The PDK used here is ASAP7 with modified .lib files: the timing, capacitance and power values were changed, while the .lef, .gds and wire RC files are unchanged. All results below are for the modified .lib, and differ from what the original PDK gives.

<file path="src/rtl/ctrl_decode.sv">
// One-hot MIPS instruction decoder: combinational flags from the instruction word,
// plus a sticky register recording whether any unrecognised encoding was presented.
module ctrl_decode (
    input  logic        clk,
    input  logic        reset,
    input  logic [31:0] I,
    output logic        lb,
    output logic        lbu,
    output logic        lh,
    output logic        lhu,
    output logic        lw,
    output logic        sb,
    output logic        sh,
    output logic        sw,
    output logic        R,
    output logic        add,
    output logic        addu,
    output logic        sub,
    output logic        subu,
    output logic        mult,
    output logic        multu,
    output logic        div,
    output logic        divu,
    output logic        slt,
    output logic        sltu,
    output logic        sll,
    output logic        srl,
    output logic        sra,
    output logic        sllv,
    output logic        srlv,
    output logic        srav,
    output logic        and_,
    output logic        or_,
    output logic        xor_,
    output logic        nor_,
    output logic        addi,
    output logic        addiu,
    output logic        andi,
    output logic        ori,
    output logic        xori,
    output logic        lui,
    output logic        slti,
    output logic        sltiu,
    output logic        beq,
    output logic        bne,
    output logic        blez,
    output logic        bgtz,
    output logic        bltz,
    output logic        bgez,
    output logic        j,
    output logic        jal,
    output logic        jalr,
    output logic        jr,
    output logic        mfhi,
    output logic        mflo,
    output logic        mthi,
    output logic        mtlo,
    output logic        unknown,
    output logic        unknown_seen
);

    localparam logic [5:0] OP_SPECIAL = 6'h00;
    localparam logic [5:0] OP_REGIMM  = 6'h01;

    logic [5:0] op;
    logic [4:0] rt;
    logic [5:0] funct;
    logic       special;
    logic       regimm;
    logic       any_flag;
    logic       unused_fields;

    assign op     = I[31:26];
    assign rt     = I[20:16];
    assign funct  = I[5:0];

    // rs, rd, shamt and immediate bits never affect the decode
    assign unused_fields = ^{I[25:21], I[15:6]};

    assign special = (op == OP_SPECIAL);
    assign regimm  = (op == OP_REGIMM);
    assign R       = special;

    assign lb    = (op == 6'h20);
    assign lh    = (op == 6'h21);
    assign lw    = (op == 6'h23);
    assign lbu   = (op == 6'h24);
    assign lhu   = (op == 6'h25);
    assign sb    = (op == 6'h28);
    assign sh    = (op == 6'h29);
    assign sw    = (op == 6'h2B);

    assign addi  = (op == 6'h08);
    assign addiu = (op == 6'h09);
    assign slti  = (op == 6'h0A);
    assign sltiu = (op == 6'h0B);
    assign andi  = (op == 6'h0C);
    assign ori   = (op == 6'h0D);
    assign xori  = (op == 6'h0E);
    assign lui   = (op == 6'h0F);

    assign j     = (op == 6'h02);
    assign jal   = (op == 6'h03);
    assign beq   = (op == 6'h04);
    assign bne   = (op == 6'h05);
    assign blez  = (op == 6'h06);
    assign bgtz  = (op == 6'h07);
    assign bltz  = regimm & (rt == 5'h00);
    assign bgez  = regimm & (rt == 5'h01);

    assign sll   = special & (funct == 6'h00);
    assign srl   = special & (funct == 6'h02);
    assign sra   = special & (funct == 6'h03);
    assign sllv  = special & (funct == 6'h04);
    assign srlv  = special & (funct == 6'h06);
    assign srav  = special & (funct == 6'h07);
    assign jr    = special & (funct == 6'h08);
    assign jalr  = special & (funct == 6'h09);
    assign mfhi  = special & (funct == 6'h10);
    assign mthi  = special & (funct == 6'h11);
    assign mflo  = special & (funct == 6'h12);
    assign mtlo  = special & (funct == 6'h13);
    assign mult  = special & (funct == 6'h18);
    assign multu = special & (funct == 6'h19);
    assign div   = special & (funct == 6'h1A);
    assign divu  = special & (funct == 6'h1B);
    assign add   = special & (funct == 6'h20);
    assign addu  = special & (funct == 6'h21);
    assign sub   = special & (funct == 6'h22);
    assign subu  = special & (funct == 6'h23);
    assign and_  = special & (funct == 6'h24);
    assign or_   = special & (funct == 6'h25);
    assign xor_  = special & (funct == 6'h26);
    assign nor_  = special & (funct == 6'h27);
    assign slt   = special & (funct == 6'h2A);
    assign sltu  = special & (funct == 6'h2B);

    // R is a class flag, not an instruction, so it does not count as a match
    assign any_flag = lb | lbu | lh | lhu | lw | sb | sh | sw |
                      add | addu | sub | subu | mult | multu | div | divu | slt | sltu |
                      sll | srl | sra | sllv | srlv | srav | and_ | or_ | xor_ | nor_ |
                      addi | addiu | andi | ori | xori | lui | slti | sltiu |
                      beq | bne | blez | bgtz | bltz | bgez | j | jal | jalr | jr |
                      mfhi | mflo | mthi | mtlo;

    assign unknown = ~any_flag;

    always_ff @(posedge clk or posedge reset) begin
        if (reset) begin
            unknown_seen <= 1'b0;
        end else begin
            unknown_seen <= unknown_seen | unknown;
        end
    end

endmodule

</file>
<file path="config.mk">
export PLATFORM = asap7
export DESIGN_NAME = ctrl_decode
export DESIGN_NICKNAME = d
export VERILOG_FILES = /design/src/rtl/ctrl_decode.sv
export SDC_FILE = /design/constraint.sdc
export NUM_CORES = 1
export LEC_CHECK = 0
export BUFFER_PORTS_ARGS = -buffer_cell BUFx2_ASAP7_75t_R
export CORE_UTILIZATION = 40
export CORNER = TC
export DETAILED_ROUTE_END_ITERATION = 6
export PLACE_DENSITY = 0.83
export SLEW_MARGIN = 20
export SYNTH_ARGS = -nofsm -noshare
export SYNTH_HDL_FRONTEND = slang
export SYNTH_SLANG_ARGS = --single-unit
export TC_NLDM_LIB_FILES = /design/modified/asap7sc7p5t_AO_RVT_TT_nldm_211120.lib /design/modified/asap7sc7p5t_INVBUF_RVT_TT_nldm_220122.lib /design/modified/asap7sc7p5t_OA_RVT_TT_nldm_211120.lib /design/modified/asap7sc7p5t_SIMPLE_RVT_TT_nldm_211120.lib /design/modified/asap7sc7p5t_SEQ_RVT_TT_nldm_220123.lib
</file>
<file path="constraint.sdc">
# times in ps, capacitances in fF
create_clock -name clk -period 330 [get_ports clk]
set_input_delay 16.5 -clock clk [delete_from_list [all_inputs] [get_ports clk]]
set_output_delay 16.5 -clock clk [all_outputs]
set_load 2 [all_outputs]
</file>
<file path="asap7_excerpts/config.mk">
# Some lines of asap7/config.mk
# A value set with ?= is a default, which the design's own settings replace.
export DONT_USE_CELLS          = *x1p*_ASAP7* *xp*_ASAP7*
export DONT_USE_CELLS          += SDF* ICG*
export IO_PLACER_H             ?= M4
export IO_PLACER_V             ?= M5
export MIN_ROUTING_LAYER       ?= M2
export MIN_CLK_ROUTING_LAYER   ?= M4
export MAX_ROUTING_LAYER       ?= M7
</file>
<file path="asap7_excerpts/tech.lef">
# Some lines of asap7/lef/asap7_tech_1x_201209.lef
LAYER M2
  TYPE ROUTING ;
  DIRECTION HORIZONTAL ;
  WIDTH 0.018 ;
  PITCH 0.045 0.036 ;
END M2
LAYER M3
  TYPE ROUTING ;
  DIRECTION VERTICAL ;
  PITCH 0.036 ;
  WIDTH 0.018 ;
END M3
LAYER M4
  TYPE ROUTING ;
  DIRECTION HORIZONTAL ;
  PITCH 0.048 ;
  WIDTH 0.024 ;
END M4
LAYER M5
  TYPE ROUTING ;
  DIRECTION VERTICAL ;
  PITCH 0.048 ;
  WIDTH 0.024 ;
END M5
LAYER M6
  TYPE ROUTING ;
  DIRECTION HORIZONTAL ;
  PITCH 0.064 ;
  WIDTH 0.032 ;
END M6
LAYER M7
  TYPE ROUTING ;
  DIRECTION VERTICAL ;
  PITCH 0.064 ;
  WIDTH 0.032 ;
  TYPE ROUTING ;
  DIRECTION VERTICAL ;
END M7
# Some lines of asap7/lef/asap7sc7p5t_28_R_1x_220121a.lef
SITE asap7sc7p5t
  CLASS CORE ;
  SIZE 0.054 BY 0.270 ;
END asap7sc7p5t
</file>
<file path="asap7_excerpts/setRC.tcl">
# Some lines of asap7/setRC.tcl
# Resistance in kohm and capacitance in fF, per um of wire. Final timing uses extracted values instead.
set_layer_rc -layer M2 -resistance 4.62311E-02 -capacitance 1.84542E-01
set_layer_rc -layer M3 -resistance 3.63251E-02 -capacitance 1.53955E-01
set_layer_rc -layer M4 -resistance 2.03083E-02 -capacitance 1.89434E-01
set_layer_rc -layer M5 -resistance 1.93005E-02 -capacitance 1.71593E-01
set_layer_rc -layer M6 -resistance 1.18619E-02 -capacitance 1.76146E-01
set_layer_rc -layer M7 -resistance 1.25311E-02 -capacitance 1.47030E-01
set_wire_rc -signal -resistance 3.23151E-02 -capacitance 1.73323E-01
set_wire_rc -clock -resistance 5.13971E-02 -capacitance 1.44549E-01
</file>
<file path="asap7_excerpts/modified/cells.lib">
/* modified .lib (not the original values) */
/* Excerpt of the modified library that the flow read. It holds, for a selection of cell families,
   the type with the most instances after synthesis (run 1). It also covers part of the worst setup
   path after synthesis (run 1). Delay tables are given for some arcs of that path, cut to the rows
   and columns near its slews and loads. Where several tables fit an arc's edges, the slowest sets
   its delay; tables that set no delay on this path are left out. The other tables are samples, cut
   to their first index points. Units and nominal conditions, the same in each file, are given once.
   Other cells, attributes and tables are omitted. */
/* /design/modified/asap7sc7p5t_AO_RVT_TT_nldm_211120.lib (modified) */
library (asap7sc7p5t_AO_RVT_TT_nldm_211120) {
  delay_model : table_lookup;
  capacitive_load_unit (1,ff);
  leakage_power_unit : "1pW";
  time_unit : "1ps";
  voltage_unit : "1V";
  nom_voltage : 0.7;
  lu_table_template (delay_template_7x7_x1) {
    variable_1 : input_net_transition;
    variable_2 : total_output_net_capacitance;
  }
  cell (AOI22x1_ASAP7_75t_R) {
    area : 0.1458;
    leakage_power () {
      value : 171.052;
    }
    pin (Y) {
      direction : output;
      function : "(!A1 * !B1) + (!A1 * !B2) + (!A2 * !B1) + (!A2 * !B2)";
      max_capacitance : 46.08;
      timing () {
        related_pin : "A1";
        timing_sense : negative_unate;
        timing_type : combinational;
        cell_rise (delay_template_7x7_x1) {
          index_1 ("5, 10");
          index_2 ("0.72, 1.44, 2.88");
          values ( \
            "7.98097, 9.91225, 13.7132", \
            "9.02296, 10.9073, 14.7184" \
          );
        }
      }
    }
    pin (A1) {
      direction : input;
      capacitance : 1.39263;
    }
    pin (A2) {
      direction : input;
      capacitance : 1.56711;
    }
    pin (B1) {
      direction : input;
      capacitance : 1.27069;
    }
    pin (B2) {
      direction : input;
      capacitance : 1.45776;
    }
  }
}
/* /design/modified/asap7sc7p5t_INVBUF_RVT_TT_nldm_220122.lib (modified) */
library (asap7sc7p5t_INVBUF_RVT_TT_nldm_211120) {
  lu_table_template (delay_template_7x7_x1) {
    variable_1 : input_net_transition;
    variable_2 : total_output_net_capacitance;
  }
  power_lut_template (power_template_7x7_x1) {
    variable_1 : input_transition_time;
    variable_2 : total_output_net_capacitance;
  }
  cell (BUFx2_ASAP7_75t_R) {
    area : 0.0729;
    leakage_power () {
      value : 156.89;
    }
    pin (Y) {
      direction : output;
      function : "A";
      max_capacitance : 92.16;
      internal_power () {
        related_pin : "A";
        rise_power (power_template_7x7_x1) {
          index_1 ("5, 10");
          index_2 ("1.44, 2.88");
          values ( \
            "0.194648, 0.203956", \
            "0.190566, 0.199101" \
          );
        }
      }
    }
    pin (A) {
      direction : input;
      capacitance : 0.480851;
    }
  }
  cell (BUFx4f_ASAP7_75t_R) {
    area : 0.11664;
    pin (Y) {
      direction : output;
      function : "A";
      max_capacitance : 184.32;
      timing () {
        related_pin : "A";
        timing_sense : positive_unate;
        timing_type : combinational;
        cell_fall (delay_template_7x7_x1) {
          index_1 ("5, 10");
          index_2 ("5.76, 11.52");
          values ( \
            "19.9699, 25.0124", \
            "21.6301, 26.6941" \
          );
        }
      }
    }
    pin (A) {
      direction : input;
      capacitance : 0.903771;
    }
  }
  cell (INVx1_ASAP7_75t_R) {
    area : 0.04374;
    leakage_power () {
      value : 48.6009;
    }
    pin (Y) {
      direction : output;
      function : "!A";
      max_capacitance : 46.08;
      timing () {
        related_pin : "A";
        timing_sense : negative_unate;
        timing_type : combinational;
        cell_rise (delay_template_7x7_x1) {
          index_1 ("5, 10, 20");
          index_2 ("0.72, 1.44");
          values ( \
            "6.07829, 8.6603", \
            "7.65544, 10.222", \
            "10.202, 13.4364" \
          );
        }
      }
    }
    pin (A) {
      direction : input;
      capacitance : 0.619928;
    }
  }
}
/* /design/modified/asap7sc7p5t_OA_RVT_TT_nldm_211120.lib (modified) */
library (asap7sc7p5t_OA_RVT_TT_nldm_211120) {
  lu_table_template (delay_template_7x7_x1) {
    variable_1 : input_net_transition;
    variable_2 : total_output_net_capacitance;
  }
  cell (OA211x2_ASAP7_75t_R) {
    area : 0.11664;
    leakage_power () {
      value : 294.71;
    }
    pin (Y) {
      direction : output;
      function : "(A1 * B * C) + (A2 * B * C)";
      max_capacitance : 92.16;
      timing () {
        related_pin : "B";
        timing_sense : positive_unate;
        timing_type : combinational;
        when : "(A1 * A2 * C)";
        cell_fall (delay_template_7x7_x1) {
          index_1 ("20, 40");
          index_2 ("1.44, 2.88");
          values ( \
            "44.1494, 48.5749", \
            "52.5006, 56.8676" \
          );
        }
      }
    }
    pin (A1) {
      direction : input;
      capacitance : 0.468568;
    }
    pin (A2) {
      direction : input;
      capacitance : 0.496232;
    }
    pin (B) {
      direction : input;
      capacitance : 0.37806;
    }
    pin (C) {
      direction : input;
      capacitance : 0.388276;
    }
  }
}
/* /design/modified/asap7sc7p5t_SIMPLE_RVT_TT_nldm_211120.lib (modified) */
library (asap7sc7p5t_SIMPLE_RVT_TT_nldm_211120) {
  lu_table_template (delay_template_7x7_x1) {
    variable_1 : input_net_transition;
    variable_2 : total_output_net_capacitance;
  }
  power_lut_template (power_template_7x7_x1) {
    variable_1 : input_transition_time;
    variable_2 : total_output_net_capacitance;
  }
  cell (AND3x1_ASAP7_75t_R) {
    area : 0.08748;
    leakage_power () {
      value : 137.034;
    }
    pin (Y) {
      direction : output;
      function : "(A * B * C)";
      max_capacitance : 46.08;
      internal_power () {
        related_pin : "C";
        rise_power (power_template_7x7_x1) {
          index_1 ("5, 10");
          index_2 ("0.72, 1.44");
          values ( \
            "0.104803, 0.109375", \
            "0.101357, 0.105719" \
          );
        }
      }
    }
    pin (A) {
      direction : input;
      capacitance : 0.743091;
    }
    pin (B) {
      direction : input;
      capacitance : 0.696799;
    }
    pin (C) {
      direction : input;
      capacitance : 0.695885;
    }
  }
  cell (AND4x2_ASAP7_75t_R) {
    area : 0.11664;
    pin (Y) {
      direction : output;
      function : "(A * B * C * D)";
      max_capacitance : 92.16;
      timing () {
        related_pin : "A";
        timing_sense : positive_unate;
        timing_type : combinational;
        cell_fall (delay_template_7x7_x1) {
          index_1 ("5, 10, 20");
          index_2 ("1.44, 2.88");
          values ( \
            "12.6641, 14.9202", \
            "14.1055, 16.3906", \
            "16.8585, 19.0984" \
          );
        }
      }
    }
    pin (A) {
      direction : input;
      capacitance : 0.748569;
    }
    pin (B) {
      direction : input;
      capacitance : 0.694455;
    }
    pin (C) {
      direction : input;
      capacitance : 0.691341;
    }
    pin (D) {
      direction : input;
      capacitance : 0.712928;
    }
  }
  cell (NAND2x1_ASAP7_75t_R) {
    area : 0.08748;
    leakage_power () {
      value : 110.395;
    }
    pin (Y) {
      direction : output;
      function : "(!A) + (!B)";
      max_capacitance : 46.08;
      timing () {
        related_pin : "A";
        timing_sense : negative_unate;
        timing_type : combinational;
        cell_rise (delay_template_7x7_x1) {
          index_1 ("5, 10");
          index_2 ("0.72, 1.44");
          values ( \
            "6.64134, 8.53843", \
            "7.7392, 9.69856" \
          );
        }
      }
    }
    pin (A) {
      direction : input;
      capacitance : 1.25753;
    }
    pin (B) {
      direction : input;
      capacitance : 1.25772;
    }
  }
  cell (NOR2x1_ASAP7_75t_R) {
    area : 0.08748;
    leakage_power () {
      value : 86.9866;
    }
    pin (Y) {
      direction : output;
      function : "(!A * !B)";
      max_capacitance : 46.08;
      timing () {
        related_pin : "A";
        timing_sense : negative_unate;
        timing_type : combinational;
        cell_rise (delay_template_7x7_x1) {
          index_1 ("5, 10, 20");
          index_2 ("0.72, 1.44, 2.88");
          values ( \
            "10.0658, 13.1087, 19.1032", \
            "11.6966, 14.7635, 20.7891", \
            "14.2857, 17.6984, 23.7564" \
          );
        }
      }
      internal_power () {
        related_pin : "B";
        rise_power (power_template_7x7_x1) {
          index_1 ("5, 10, 20");
          index_2 ("0.72, 1.44");
          values ( \
            "0.246327, 0.251155", \
            "0.238518, 0.245946", \
            "0.233156, 0.237114" \
          );
        }
      }
    }
    pin (A) {
      direction : input;
      capacitance : 1.02139;
    }
    pin (B) {
      direction : input;
      capacitance : 1.03752;
    }
  }
  cell (OR4x1_ASAP7_75t_R) {
    area : 0.10206;
    leakage_power () {
      value : 103.927;
    }
    pin (Y) {
      direction : output;
      function : "(A) + (B) + (C) + (D)";
      max_capacitance : 46.08;
      timing () {
        related_pin : "A";
        timing_sense : positive_unate;
        timing_type : combinational;
        cell_fall (delay_template_7x7_x1) {
          index_1 ("5, 10, 20");
          index_2 ("2.88, 5.76, 11.52");
          values ( \
            "39.451, 49.7241, 68.0682", \
            "40.199, 50.4605, 68.7987", \
            "42.3501, 52.6228, 70.9862" \
          );
        }
      }
      timing () {
        related_pin : "C";
        timing_sense : positive_unate;
        timing_type : combinational;
        cell_fall (delay_template_7x7_x1) {
          index_1 ("10, 20, 40, 80");
          index_2 ("1.44, 2.88");
          values ( \
            "38.2163, 44.3606", \
            "40.1105, 46.2382", \
            "43.6866, 49.8043", \
            "49.4382, 55.7948" \
          );
        }
      }
    }
    pin (A) {
      direction : input;
      capacitance : 0.560404;
    }
    pin (B) {
      direction : input;
      capacitance : 0.518744;
    }
    pin (C) {
      direction : input;
      capacitance : 0.51491;
    }
    pin (D) {
      direction : input;
      capacitance : 0.533198;
    }
  }
  cell (TIEHIx1_ASAP7_75t_R) {
    area : 0.04374;
    leakage_power () {
      value : 1.19249;
    }
    pin (H) {
      direction : output;
      function : "1";
    }
  }
  cell (XNOR2x2_ASAP7_75t_R) {
    area : 0.16038;
    leakage_power () {
      value : 347.709;
    }
    pin (Y) {
      direction : output;
      function : "(A * B) + (!A * !B)";
      max_capacitance : 92.16;
      timing () {
        related_pin : "A";
        timing_sense : positive_unate;
        timing_type : combinational;
        when : "B";
        cell_rise (delay_template_7x7_x1) {
          index_1 ("5, 10, 20");
          index_2 ("1.44, 2.88, 5.76");
          values ( \
            "15.6409, 18.2805, 22.8136", \
            "16.4655, 19.1048, 23.6388", \
            "18.0713, 20.7018, 25.2189" \
          );
        }
      }
    }
    pin (A) {
      direction : input;
      capacitance : 0.836483;
    }
    pin (B) {
      direction : input;
      capacitance : 0.808699;
    }
  }
}
/* /design/modified/asap7sc7p5t_SEQ_RVT_TT_nldm_220123.lib (modified) */
library (asap7sc7p5t_SEQ_RVT_TT_nldm_220123) {
  lu_table_template (delay_template_7x7) {
    variable_1 : input_net_transition;
    variable_2 : total_output_net_capacitance;
  }
  cell (DFFASRHQNx1_ASAP7_75t_R) {
    area : 0.37908;
    leakage_power () {
      value : 291.441;
    }
    pin (QN) {
      direction : output;
      function : "IQN";
      max_capacitance : 46.08;
      timing () {
        related_pin : "CLK";
        timing_sense : non_unate;
        timing_type : rising_edge;
        cell_rise (delay_template_7x7) {
          index_1 ("5, 10, 20");
          index_2 ("0.72, 1.44, 2.88");
          values ( \
            "31.7973, 35.013, 40.301", \
            "32.8666, 36.0813, 41.3728", \
            "34.947, 38.1723, 43.4582" \
          );
        }
      }
    }
    pin (CLK) {
      direction : input;
      capacitance : 0.564737;
    }
    pin (D) {
      direction : input;
      capacitance : 0.685248;
    }
    pin (RESETN) {
      direction : input;
      capacitance : 0.902544;
    }
    pin (SETN) {
      direction : input;
      capacitance : 1.31693;
    }
    ff (IQN,IQNN) {
      clear : "!SETN";
      clocked_on : "CLK";
      next_state : "!D";
      preset : "!RESETN";
    }
  }
}
</file>
Results with the modified .lib:
Yosys cells after proc, flatten, opt, wreduce, memory -nomap -nowiden
Cells that the tools add are included.
Word-level totals
  register bits: 1
  input port bits: 34
  output and inout bits: 53
  word-level logic and storage cells: 132
Operators by class
  eq/ne operators: 49
  bitwise gates (word level): 79
  reductions and logical operators: 3
Operators with widths (number)
  6-bit equality test, second input constant: 18
  6-bit by 4-bit equality test with 1-bit output, second input constant: 10
  1-bit OR: 50
  6-bit by 5-bit equality test with 1-bit output, second input constant: 8
  6-bit by 3-bit equality test with 1-bit output, second input constant: 7
  1-bit bitwise AND: 28
  6-bit by 2-bit equality test with 1-bit output, second input constant: 4
  6-bit zero test: 2
  6-bit by 1-bit equality test with 1-bit output, second input constant: 1
  5-bit by 1-bit equality test with 1-bit output, second input constant: 1
  5-bit zero test: 1
  1-bit NOT: 1

Longest topological paths before layout
Gate-level depths: netlist (run 1).
  word-level depth: 52
  depth in mapped cells: 7
  mapped depth without buffers: 6

Least setup slack after synthesis (run 1)
No wires, ideal clock.
  kind: in2reg
  start point: input port I[29]
  end point: register unknown_seen
  library setup time: 5.1 ps
  arrival time: 247.9 ps
  data required time: 324.9 ps
  slack: 77.0 ps
  cell stages on the path: 7
  buffers on the path: 1
  path through: BUFx4f -> OR4x1 -> OR4x1 -> OA211x2 -> OA211x2 -> AND4x2 -> OR2x2
Between the ends
  word-level cells in the longest chain between the ends: 52
  elaborated cells on any way between the ends: 103
  classes of those cells: eq/ne: 23; bitwise: 79; reduce/logical: 1
Ends and longest elaborated chain
  start: declaration: line 6  | input logic [31:0] I,
  6-bit equality test, on equally long branches: line 84, 87
  1-bit OR (8 in a row): line 139  | assign any_flag = lb | lbu | lh | lhu | lw | sb | sh | sw |
  1-bit OR (10 in a row): line 140  | add | addu | sub | subu | mult | multu | div | divu | slt | sltu |
  1-bit OR (10 in a row): line 141  | sll | srl | sra | sllv | srlv | srav | and_ | or_ | xor_ | nor_ |
  1-bit OR (8 in a row): line 142  | addi | addiu | andi | ori | xori | lui | slti | sltiu |
  1-bit OR (10 in a row): line 143  | beq | bne | blez | bgtz | bltz | bgez | j | jal | jalr | jr |
  1-bit OR (2 in a row): line 144  | mfhi | mflo | mthi | mtlo;
  1-bit OR *: line 144
  1-bit NOT *: line 146  | assign unknown = ~any_flag;
  net unknown: line 58  | output logic unknown,
  1-bit OR *: line 152  | unknown_seen <= unknown_seen | unknown;
  end signal: assignment: line 152
  end: declaration: line 59  | output logic unknown_seen
Mark *: on every way through the listed nets, which the timed path passes. The rest lies on a longest branch.

Worst setup path after layout (run 1)
  start point: input port I[31]
  end point: output port unknown
Between the ends
  word-level cells in the longest chain between the ends: 51
  elaborated cells on any way between the ends: 102
  classes of those cells: eq/ne: 23; bitwise: 78; reduce/logical: 1
Ends and longest elaborated chain (line)
  6-bit equality test, on equally long branches: 84, 87
  1-bit OR (8 in a row): 139
  1-bit OR (10 in a row): 140
  1-bit OR (10 in a row): 141
  1-bit OR (8 in a row): 142
  1-bit OR (10 in a row): 143
  1-bit OR (2 in a row): 144
  1-bit OR *: 144
  1-bit NOT *: 146
  end: declaration: 58
Mark *: on every way between the ends. The rest lies on a longest branch, timed or not.

Use of the excerpt's cells after synthesis (run 1)
Cells by type
  AND3x1: number 24, area 2.100 µm²
  INVx1: number 14, area 0.612 µm²
  NOR2x1: number 12, area 1.050 µm²
  BUFx2: number 10, area 0.729 µm²
  OR4x1: number 7, area 0.714 µm²
  OA211x2: number 3, area 0.350 µm²
  NAND2x1: number 3, area 0.262 µm²
  DFFASRHQNx1: number 1, area 0.379 µm²
  XNOR2x2: number 1, area 0.160 µm²
  AOI22x1: number 1, area 0.146 µm²
  AND4x2: number 1, area 0.117 µm²
  BUFx4f: number 1, area 0.117 µm²
  TIEHIx1: number 1, area 0.044 µm²
  other types (13): number 53, area 5.322 µm²
  all cells: number 132, area 12.101 µm²

Cell delays on the worst setup path before layout (run 1)
No wires, ideal clock.
Launch
  kind: in2reg
  input arrival: 16.5 ps
Arcs
  BUFx4f: arc A->Y, edge in and out fall->fall, input slew 0.0 ps, fanout 10, load 6.99 fF, cell delay 19.4 ps
  OR4x1: arc A->Y, edge in and out fall->fall, input slew 15.8 ps, fanout 6, load 3.57 fF, cell delay 43.9 ps
  OR4x1: arc C->Y, edge in and out fall->fall, input slew 30.8 ps, fanout 3, load 2.44 fF, cell delay 46.3 ps
  OA211x2: arc B->Y, edge in and out fall->fall, input slew 24.1 ps, fanout 1, load 0.38 fF, cell delay 42.6 ps
  OA211x2: arc C->Y, edge in and out fall->fall, input slew 13.1 ps, fanout 1, load 0.75 fF, cell delay 41.6 ps
  AND4x2: arc A->Y, edge in and out fall->fall, input slew 14.5 ps, fanout 2, load 2.49 fF, cell delay 17.0 ps
  OR2x2: arc B->Y, edge in and out fall->fall, input slew 9.7 ps, fanout 1, load 0.68 fF, cell delay 20.7 ps
At the end point
  arrival time: 247.9 ps
  data required time: 324.9 ps
  slack: 77.0 ps

Results with the modified .lib:
==> results of run 1 <==
[layer usage]
metal  routed length [microns]  vias up
M7                           0        -
M6                           0        0
M5                          16        0
M4                          43       23
M3                         157       90
M2                         139      728
M1                           -      598
[synth_stat cells (2+ instances only)]
| library cell | count | area [sq um] |
|---|---|---|
| AND2x2_ASAP7_75t_R | 22 | 1.92 |
| AND3x1_ASAP7_75t_R | 24 | 2.10 |
| AND4x1_ASAP7_75t_R | 10 | 1.02 |
| AND5x1_ASAP7_75t_R | 5 | 0.583 |
| BUFx2_ASAP7_75t_R | 10 | 0.729 |
| INVx1_ASAP7_75t_R | 14 | 0.612 |
| NAND2x1_ASAP7_75t_R | 3 | 0.262 |
| NOR2x1_ASAP7_75t_R | 12 | 1.05 |
| OA211x2_ASAP7_75t_R | 3 | 0.350 |
| OA21x2_ASAP7_75t_R | 2 | 0.204 |
| OR2x2_ASAP7_75t_R | 2 | 0.175 |
| OR3x1_ASAP7_75t_R | 4 | 0.350 |
| OR4x1_ASAP7_75t_R | 7 | 0.714 |
| OR5x1_ASAP7_75t_R | 2 | 0.233 |
[critical path, delay by kind of cell]
kind / cells / cell delay [ps]
AO/OA/AOI/OAI: 2 / 87
AND/OR/NAND/NOR: 3 / 116
buffers and inverters: 2 / 46
[through the flow]
stage	area (sq um)	total power, mW	utilization (%)
after global placement	17.7	0.0302	60.1
after global routing	17.7	0.0317	60.1
final	17.7	0.0304	60.1
after CTS	17.7	0.0304	60.1
after detailed placement	17.7	0.0303	60.1
after floorplan	12.1	0.0238	-
[logic make-up after synthesis]
logic type	after synthesis	synth area share, %
flops	1	3.13
simple gates	93	71.8
buf+inv	26	13.3
xor+xnor	1	1.33
compound gates	10	10.1
other cells	1	0.361
[worst paths after layout]
check / from / to / slack (ps)
max in group asynchronous: reset / unknown_seen$_DFF_PP0_ / 299
hold / removal: reset / unknown_seen$_DFF_PP0_ / 24
setup reg to reg: unknown_seen$_DFF_PP0_ / unknown_seen$_DFF_PP0_ / 259
setup / recovery: I[31] / unknown / 47
min in group clk: unknown_seen$_DFF_PP0_ / unknown_seen$_DFF_PP0_ / 52
hold reg to reg: unknown_seen$_DFF_PP0_ / unknown_seen$_DFF_PP0_ / 52
[report_power, final]
| part | total [mW] | internal, mW | switching, mW |
|---|---|---|---|
| Combinational | 0.0283 | 0.0103 | 0.0180 |
| Sequential | 0.00208 | 0.00208 | 0 |
| Clock | 0 | 0 | 0 |
| Total | 0.0304 | 0.0124 | 0.0180 |
[layout make-up]
type	count	share of cell area [%]
timing repair buffer	74	30.7
tie	1	0.247
tap	40	6.58
inverter	14	3.46
sequential	1	2.14
multi-input combinational	104	56.9
==> impl_metrics.csv, run 1 <==
group,metric,value,unit
timing,maxSlewHeadroom,71.2,%
placement,dp.final_hpwl,300,microns
timing,min_period,283,ps
floorplanning,floorplan.io_pins,87,
floorplanning,die_height,7.50,microns
setup_path,path_class,"in -> out",
status,status,"complete, no violations",
yosys,syn_area,12.1,sq um
setup_path,end_kind,"output pin",
yosys,synth_sequential_area_ratio,3.13,%
cells_and_area,finalNetCount,230,
clocking,clk_transition_reported_paths,0.1,ps
cells_and_area,num_antenna_cells,0,
placement,placed_cells_incl_taps,234,
cells_and_area,multiInputGateArea,10.1,sq um
timing,finalMaxSlewViolations,0,
cells_and_area,area_growth_from_synthesis_to_layout,46.4,%
timing,rsz0062_at_grt,"false",
setup_path,reg2regPathDepth,2,
timing,finalSetupTns,0,ps
global_routing,m2_usage,16.5,%
floorplanning,num_rows,20,
global_routing,grt_start_max_net_pins,15,
cells_and_area,number_of_flip_flops_under_the_largest_register_name,1,
cells_and_area,drive_above_1_share,55.2,%
setup_path,start_kind,"input pin",
setup_path,timing.critical_path.fanout_max,9,
setup_path,cp_cell_sequence,"BUFx2, OR4x1, OR4x1, OA211x2, OA211x2, AND4x2, BUFx2",
yosys,yosys_most_used_dff,"DFFASRHQNx1_ASAP7_75t_R",
routing,drt_iter0_markers,36,
cells_and_area,seq_area,0.379,sq um
pwr,power_density,1720,nW/um^2
clocking,cts_post_setup_buffers_inserted,0,
clocking,clk_latency,0.04,ps
cells_and_area,finish.cell_count_without_fillers,234,
global_routing,grt_most_used_layer,"M2",
timing,max_slew.worst_pin.slew,92.2,ps
global_routing,grt_overflow_total,0,
yosys,postSynthNetCount,166,
routing,route.detailed.drc,0,
pwr,power.leakage,22.8,nW
timing,postLayoutSetupSlackWorst,46.8,ps
cells_and_area,final_common_cell,"BUFx2_ASAP7_75t_R",
cells_and_area,final_cell_mix,"BUFx2_ASAP7_75t_R (71), AND3x1_ASAP7_75t_R (24), AND2x2_ASAP7_75t_R (22), INVx1_ASAP7_75t_R (14), NOR2x1_ASAP7_75t_R (12)",
routing,routed_wl,357,microns
setup_path,timing.critical_path.slowest_cell_delay,52,ps
placement,gpl_congestion,0.515,
global_routing,wire_length_of_the_first_global_routing_pass,590,microns
global_routing,first_global_vias,1357,
placement,place_ws,47.0,ps
routing,route.detailed.wl_per_inst,1.53,microns
yosys,flip_flop_and_latch_count_after_synthesis,1,
routing,dr_total_vias,1439,
setup_path,required,314,ps
routing,firstDrtPassIters,3,
routing,route.antenna.remaining_nets,0,
floorplanning,design.die.area,56.3,sq um
timing,clock_skew,0,ps
flow_run,cap_violations,0,
routing,detail_route.vias_per_cell,6.15,
clocking,ctsHoldBuffers,0,
timing,min_period_over_period,85.8,%
clocking,cts_repair_resize_count,0,
placement,place.port_buffers,71,
global_routing,globalRouteTotalUtil,7.33,%
timing,final.hold.worst_slack,23.7,ps
setup_path,critical_path.slowest_cell,"OR4x1_ASAP7_75t_R",
cells_and_area,registers.top_by_ff_count,"unknown_seen",
floorplanning,initial_utilization,41.1,%
setup_path,worst_path_arrival_time,267,ps
yosys,synth_cell_type_count,26,
yosys,synth.avg_cell_area,0.0917,sq um
timing,max_clock_freq,3.53,GHz
timing,timing_hold_violations_final,0,
yosys,async_reset_ff_share,100,%
cells_and_area,n_fill_cell,183,
pwr,max-vdd-ir-drop,593,uV
timing,setup_viol,0,
global_routing,grt.m4_usage,3.34,%
global_routing,grt_use_m3,14.4,%
floorplanning,die_w,7.50,microns
cells_and_area,reg_top3,"unknown_seen (1)",
yosys,synth-warning-count,1,
floorplanning,floorplan.core_area,29.5,sq um
yosys,synthCells,132,
min_path,worst_hold_path_type,"in -> async",
Power figures use the tool's default switching activity.
==> run 2, diff against run 1 <==
--- a/config.mk
+++ b/config.mk
@@ -5,8 +5,9 @@
 export SDC_FILE = /design/constraint.sdc
 export NUM_CORES = 1
 export LEC_CHECK = 0
+export ABC_AREA = 1
 export BUFFER_PORTS_ARGS = -buffer_cell BUFx2_ASAP7_75t_R
-export CORE_UTILIZATION = 40
+export CORE_UTILIZATION = 44
 export CORNER = TC
 export DETAILED_ROUTE_END_ITERATION = 6
 export PLACE_DENSITY = 0.83
Results with the modified .lib:
==> impl_metrics.csv, run 2 <==
group,metric,value,unit
status,status,"complete, no violations",
setup_path,cp.buffers_inverters,2,
routing,route.detailed.wl_per_inst,1.26,microns
yosys,ys_top_cells_by_count,"INVx1_ASAP7_75t_R (44), NAND2x1_ASAP7_75t_R (38), NOR2x1_ASAP7_75t_R (30), AND3x1_ASAP7_75t_R (10), AND2x2_ASAP7_75t_R (8)",
yosys,synthCells,176,
placement,place.port_buffers,71,
yosys,yosys_most_used_dff,"DFFASRHQNx1_ASAP7_75t_R",
cells_and_area,final_cell_mix,"BUFx2_ASAP7_75t_R (71), INVx1_ASAP7_75t_R (44), NAND2x1_ASAP7_75t_R (38), NOR2x1_ASAP7_75t_R (30), AND3x1_ASAP7_75t_R (10)",
setup_path,timing.critical_path.fanout_max,11,
min_path,worst_hold_path_type,"in -> async",
routing,dr_total_vias,1489,
setup_path,worst_path_arrival_time,245,ps
routing,route.antenna.remaining_nets,0,
global_routing,grt_use_m3,12.8,%
cells_and_area,finalCoreUtilization,61.3,%
timing,min_period,261,ps
clocking,cts_post_setup_buffers_inserted,0,
pwr,seq_power_share,6.3,%
timing,max_clock_freq,3.83,GHz
cells_and_area,reg_top3,"unknown_seen (1)",
routing,firstDrtPassIters,2,
cells_and_area,num_antenna_cells,0,
clocking,ctsHoldBuffers,0,
floorplanning,die_height,8.06,microns
global_routing,first_global_vias,1418,
yosys,synth_sequential_area_ratio,2.35,%
setup_path,worst_path_dominant_cell_family,"simple AND/OR/NAND/NOR gates",
timing,timing_hold_violations_final,0,
yosys,post-synth-top-count-cell,"INVx1_ASAP7_75t_R",
timing,setup_viol,0,
floorplanning,floorplan.io_pins,87,
timing,finalSetupTns,0,ps
pwr,clock_group_share_of_total_power,0,%
timing,postLayoutSetupSlackWorst,68.6,ps
global_routing,grt_start_max_net_pins,12,
setup_path,path_class,"in -> out",
clocking,clk_latency,0.08,ps
global_routing,m2_usage,15.0,%
timing,min_period_over_period,79.2,%
setup_path,end_kind,"output pin",
timing,finalMaxSlewViolations,0,
global_routing,globalRouteTotalUtil,6.58,%
setup_path,critical_path.slowest_cell,"NOR2x1_ASAP7_75t_R",
floorplanning,floorplan.core_area,35.6,sq um
global_routing,grt_overflow_total,0,
yosys,synth-warning-count,1,
pwr,power_density,1510,nW/um^2
floorplanning,design.die.area,64.9,sq um
cells_and_area,area_growth_from_synthesis_to_layout,35.1,%
pwr,power.combinational.fraction,93.7,%
timing,max_slew.worst_pin.slew,78.0,ps
floorplanning,num_rows,22,
setup_path,required,314,ps
cells_and_area,drive_above_1_share,38.8,%
pwr,intPower,11.2,uW
pwr,report.power.total,32.9,uW
timing,maxSlewHeadroom,75.6,%
routing,route.detailed.drc,0,
placement,dp.final_hpwl,325,microns
flow_run,cap_violations,0,
yosys,syn_area,16.1,sq um
yosys,ys_top_cells_by_area,"NAND2x1_ASAP7_75t_R (21%), NOR2x1_ASAP7_75t_R (16%), INVx1_ASAP7_75t_R (12%)",
setup_path,start_kind,"input pin",
routing,routed_wl,359,microns
timing,clock_skew,0,ps
placement,place_ws,68.0,ps
placement,gpl_congestion,0.494,
yosys,postSynthNetCount,210,
yosys,yosysTopAreaCellShare,20.6,%
clocking,cts_repair_resize_count,0,
cells_and_area,final_area,21.8,sq um
setup_path,cp_cell_sequence,"BUFx2, NOR2x2, NAND3x2, NOR2x1, NAND2x1, NAND3x1, NOR2x2, AND3x2, BUFx2",
cells_and_area,finalNetCount,278,
pwr,net-switching-power,21.7,uW
routing,detail_route.vias_per_cell,5.21,
global_routing,wire_length_of_the_first_global_routing_pass,591,microns
pwr,max-vdd-ir-drop,289,uV
cells_and_area,number_of_flip_flops_under_the_largest_register_name,1,
yosys,flip_flop_and_latch_count_after_synthesis,1,
global_routing,grt_most_used_layer,"M2",
global_routing,grt.m4_usage,2.39,%
cells_and_area,registers.top_by_ff_count,"unknown_seen",
floorplanning,initial_utilization,45.3,%
yosys,netlist.top_cell.by_area,"NAND2x1_ASAP7_75t_R",
timing,rsz0062_at_grt,"false",
yosys,synth_cell_type_count,23,
floorplanning,die_w,8.06,microns
yosys,synth.avg_cell_area,0.0917,sq um
cells_and_area,final_common_cell,"BUFx2_ASAP7_75t_R",
setup_path,timing.critical_path.slowest_cell_delay,49,ps
pwr,power_switching_share,65.9,%
clocking,clk_transition_reported_paths,0.3,ps
placement,placed_area,21.8,sq um
routing,drt_iter0_markers,15,
yosys,async_reset_ff_share,100,%
pwr,power.leakage,22.2,nW
==> run 2: worst reg2reg max path: stages, from the launching register on <==
cell and delay, ps:
DFFASRHQNx1_ASAP7_75t_R 31, INVx1_ASAP7_75t_R 13, AO31x2_ASAP7_75t_R 17
==> run 2: metal layers <==
metal,share of wire [%],wire length [microns],vias to the layer above
M7,0,0,-
M6,0,0,0
M5,6.1,22,0
M4,9.2,33,38
M3,45,160,88
M2,40,143,700
M1,-,-,663
==> run 2: path summary, 6_finish.rpt <==
check | startpoint | to | slack, ps | depth (start not counted)
min | reset | unknown_seen$_DFF_PP0_ | 24 | 2
max | I[26] | unknown | 69 | 9
max reg2reg | unknown_seen$_DFF_PP0_ | unknown_seen$_DFF_PP0_ | 257 | 2
min reg2reg | unknown_seen$_DFF_PP0_ | unknown_seen$_DFF_PP0_ | 42 | 2
max in group asynchronous | reset | unknown_seen$_DFF_PP0_ | 299 | 2
min in group clk | unknown_seen$_DFF_PP0_ | unknown_seen$_DFF_PP0_ | 42 | 2
==> run 2: logic make-up (layout without fill, tap and decap cells) <==
group	count (synthesis)	in the layout	share of synthesized area, %
buf+inv	51	117	17.5
compound gates	16	16	17.3
other cells	1	1	0.271
simple gates	107	107	62.5
flops	1	1	2.35
==> run 2: metrics by stage <==
step                      instances  hold WS, ps
after floorplan                 176         7.28
after global placement          286         23.7
after detailed placement        286         23.8
after CTS                       286         23.9
after global routing            286         24.6
final                           286         23.8
==> run 2: power groups by stage <==
stage          logic [mW]  registers (mW)  clock network (mW)
5_1_grt            0.0323         0.00207                   0
4_1_cts            0.0309         0.00208                   0
3_5_place_dp       0.0309         0.00208                   0
2_1_floorplan      0.0245         0.00208                   0
6_report           0.0308         0.00208                   0
3_3_place_gp       0.0306         0.00208                   0
==> run 2: layout make-up <==
type	instances	area, sq um
multi-input cells	123	12.9
well taps	44	1.28
repair buffers	71	5.18
inverters	46	2.04
fillers	241	13.8
tie cells	1	0.0437
flip-flops and latches	1	0.379
==> run 3, diff against run 2 <==
--- a/config.mk
+++ b/config.mk
@@ -7,10 +7,10 @@
 export LEC_CHECK = 0
 export ABC_AREA = 1
 export BUFFER_PORTS_ARGS = -buffer_cell BUFx2_ASAP7_75t_R
-export CORE_UTILIZATION = 44
+export CORE_UTILIZATION = 40
 export CORNER = TC
 export DETAILED_ROUTE_END_ITERATION = 6
-export PLACE_DENSITY = 0.83
+export PLACE_DENSITY = 0.79
 export SLEW_MARGIN = 20
 export SYNTH_ARGS = -nofsm -noshare
 export SYNTH_HDL_FRONTEND = slang
==> constraint.sdc (replaced) <==
# times in ps, capacitances in fF
create_clock -name clk -period 210 [get_ports clk]
set_input_delay 10.5 -clock clk [delete_from_list [all_inputs] [get_ports clk]]
set_output_delay 10.5 -clock clk [all_outputs]
set_load 2 [all_outputs]
Results with the modified .lib:
==> impl_metrics.csv, run 3 (synthesized netlist as in run 2, its figures left out) <==
group,metric,value,unit
routing,route.antenna.remaining_nets,0,
timing,clock_skew,0,ps
setup_path,critical_path.slowest_cell,"NOR2x1_ASAP7_75t_R",
placement,place.port_buffers,71,
setup_path,cp_cell_sequence,"BUFx2, NOR2x1, NAND3x2, NOR2x1, BUFx3, INVx1, NOR2x1, BUFx2",
routing,detailroute.wirelength.m3,170,microns
timing,finalMaxSlewViolations,0,
timing,min_period_over_period,96.4,%
timing,maxSlewHeadroom,75.6,%
cells_and_area,num_antenna_cells,0,
routing,detail_route.wirelength.m2,145,microns
pwr,power_density,2500,nW/um^2
routing,m4WireLength,38,microns
routing,drt_iter0_markers,39,
pwr,max-vdd-ir-drop,574,uV
global_routing,grt_start_max_net_pins,10,
floorplanning,die_w,8.35,microns
floorplanning,num_rows,23,
floorplanning,initial_utilization,41.1,%
setup_path,start_kind,"input pin",
timing,final.hold.worst_slack,18.0,ps
floorplanning,floorplan.io_pins,87,
timing,rsz0062_at_grt,"true",
placement,gpl_congestion,0.492,
cells_and_area,drive_above_1_share,44.4,%
flow_run,cap_violations,0,
floorplanning,design.die.area,69.8,sq um
cells_and_area,final_cell_mix,"BUFx2_ASAP7_75t_R (71), INVx1_ASAP7_75t_R (44), NAND2x1_ASAP7_75t_R (38), NOR2x1_ASAP7_75t_R (30), BUFx3_ASAP7_75t_R (22)",
global_routing,globalRouteTotalUtil,6.65,%
timing,finalSetupTns,0,ps
min_path,worst_hold_path_type,"in -> async",
pwr,power.leakage,26.5,nW
routing,routed_wl,382,microns
cells_and_area,final_common_cell,"BUFx2_ASAP7_75t_R",
timing,max_slew.worst_pin.slew,78.2,ps
setup_path,end_kind,"output pin",
pwr,report.power.total,60.1,uW
setup_path,critPathMostFrequentCell,"NOR2x1_ASAP7_75t_R",
routing,route.detailed.wl_per_inst,1.22,microns
timing,postLayoutSetupSlackWorst,7.63,ps
global_routing,first_global_vias,1558,
routing,routed.top_layer,"M5",
timing,max_clock_freq,4.94,GHz
routing,route.detailed.drc,0,
timing,timing_hold_violations_final,0,
cells_and_area,reg_top3,"unknown_seen (1)",
setup_path,cp.buffers_inverters,4,
setup_path,timing.critical_path.fanout_max,6,
setup_path,worst_path_arrival_time,192,ps
setup_path,path_class,"in -> out",
routing,dr_total_vias,1599,
placement,dp.final_hpwl,354,microns
setup_path,reg2reg_from,"unknown_seen$_DFF_PP0_",
setup_path,worst_setup_path_startpoint,"I[31]",
setup_path,worst_path_dominant_cell_family,"buffers and inverters",
routing,detail_route.vias_per_cell,5.13,
cells_and_area,finalNetCount,302,
cells_and_area,area_growth_from_synthesis_to_layout,49.1,%
placement,place_ws,7.93,ps
clocking,clk_transition_reported_paths,0.3,ps
timing,min_period,202,ps
global_routing,grt_overflow_total,0,
routing,firstDrtPassIters,2,
setup_path,timing.critical_path.slowest_cell_delay,33,ps
clocking,ctsHoldBuffers,0,
timing,setup_viol,0,
global_routing,wire_length_of_the_first_global_routing_pass,623,microns
cells_and_area,number_of_flip_flops_under_the_largest_register_name,1,
setup_path,required,200,ps
floorplanning,die_height,8.35,microns
clocking,clk_latency,0.08,ps
status,status,"complete, no violations",
cells_and_area,registers.top_by_ff_count,"unknown_seen",
floorplanning,floorplan.core_area,39.2,sq um
-- run 3: cell types whose count changed in the layout (fill, tap and decap cells not counted), sizes merged --
| cell | delta |
|---|---|
| BUF | +24 |
-- run 3: timing repair --
item / in CTS / in global routing
setup buffers: 0 / 1
resized for setup: 0 / 1
endpoints found under the setup margin: 0 / 2
-- run 3: layout make-up --
cell class / instances / area, sq um
fill: 228 / 15.2
multi-input combinational: 123 / 12.9
timing repair buffer: 95 / 7.36
inverter: 46 / 2.04
tap: 46 / 1.34
sequential: 1 / 0.379
tie: 1 / 0.0437
-- run 3: final timing paths --
kind	to	slack [ps]	cells after the start
min in group clk	unknown_seen$_DFF_PP0_	42	2
setup / recovery	mflo	8	8
setup reg to reg	unknown_seen$_DFF_PP0_	137	2
hold / removal	unknown_seen$_DFF_PP0_	18	2
max in group asynchronous	unknown_seen$_DFF_PP0_	185	2
hold reg to reg	unknown_seen$_DFF_PP0_	42	2
-- run 3: power breakdown --
| part | leakage, nW | internal, mW | switching [mW] |
|---|---|---|---|
| Sequential | 0.210 | 0.00326 | 0 |
| Clock | 0 | 0 | 0 |
| Combinational | 26.3 | 0.0212 | 0.0356 |
| Total | 26.5 | 0.0245 | 0.0356 |
-- run 3: metal layers --
metal	global-route usage (%)	up-vias
M6	0	0
M5	2.10	0
M7	0	-
M1	-	711
M2	14.7	760
M3	13.1	90
M4	2.42	38
-- run 3: metrics by stage --
| stage | instances | utilization (%) | area, sq um |
|---|---|---|---|
| 6_report | 312 | 61.3 | 24.1 |
| 5_1_grt | 312 | 61.3 | 24.1 |
| 4_1_cts | 311 | 61.0 | 23.9 |
| 3_5_place_dp | 311 | 61.0 | 23.9 |
| 3_3_place_gp | 311 | 61.0 | 23.9 |
| 2_1_floorplan | 176 | - | 16.1 |
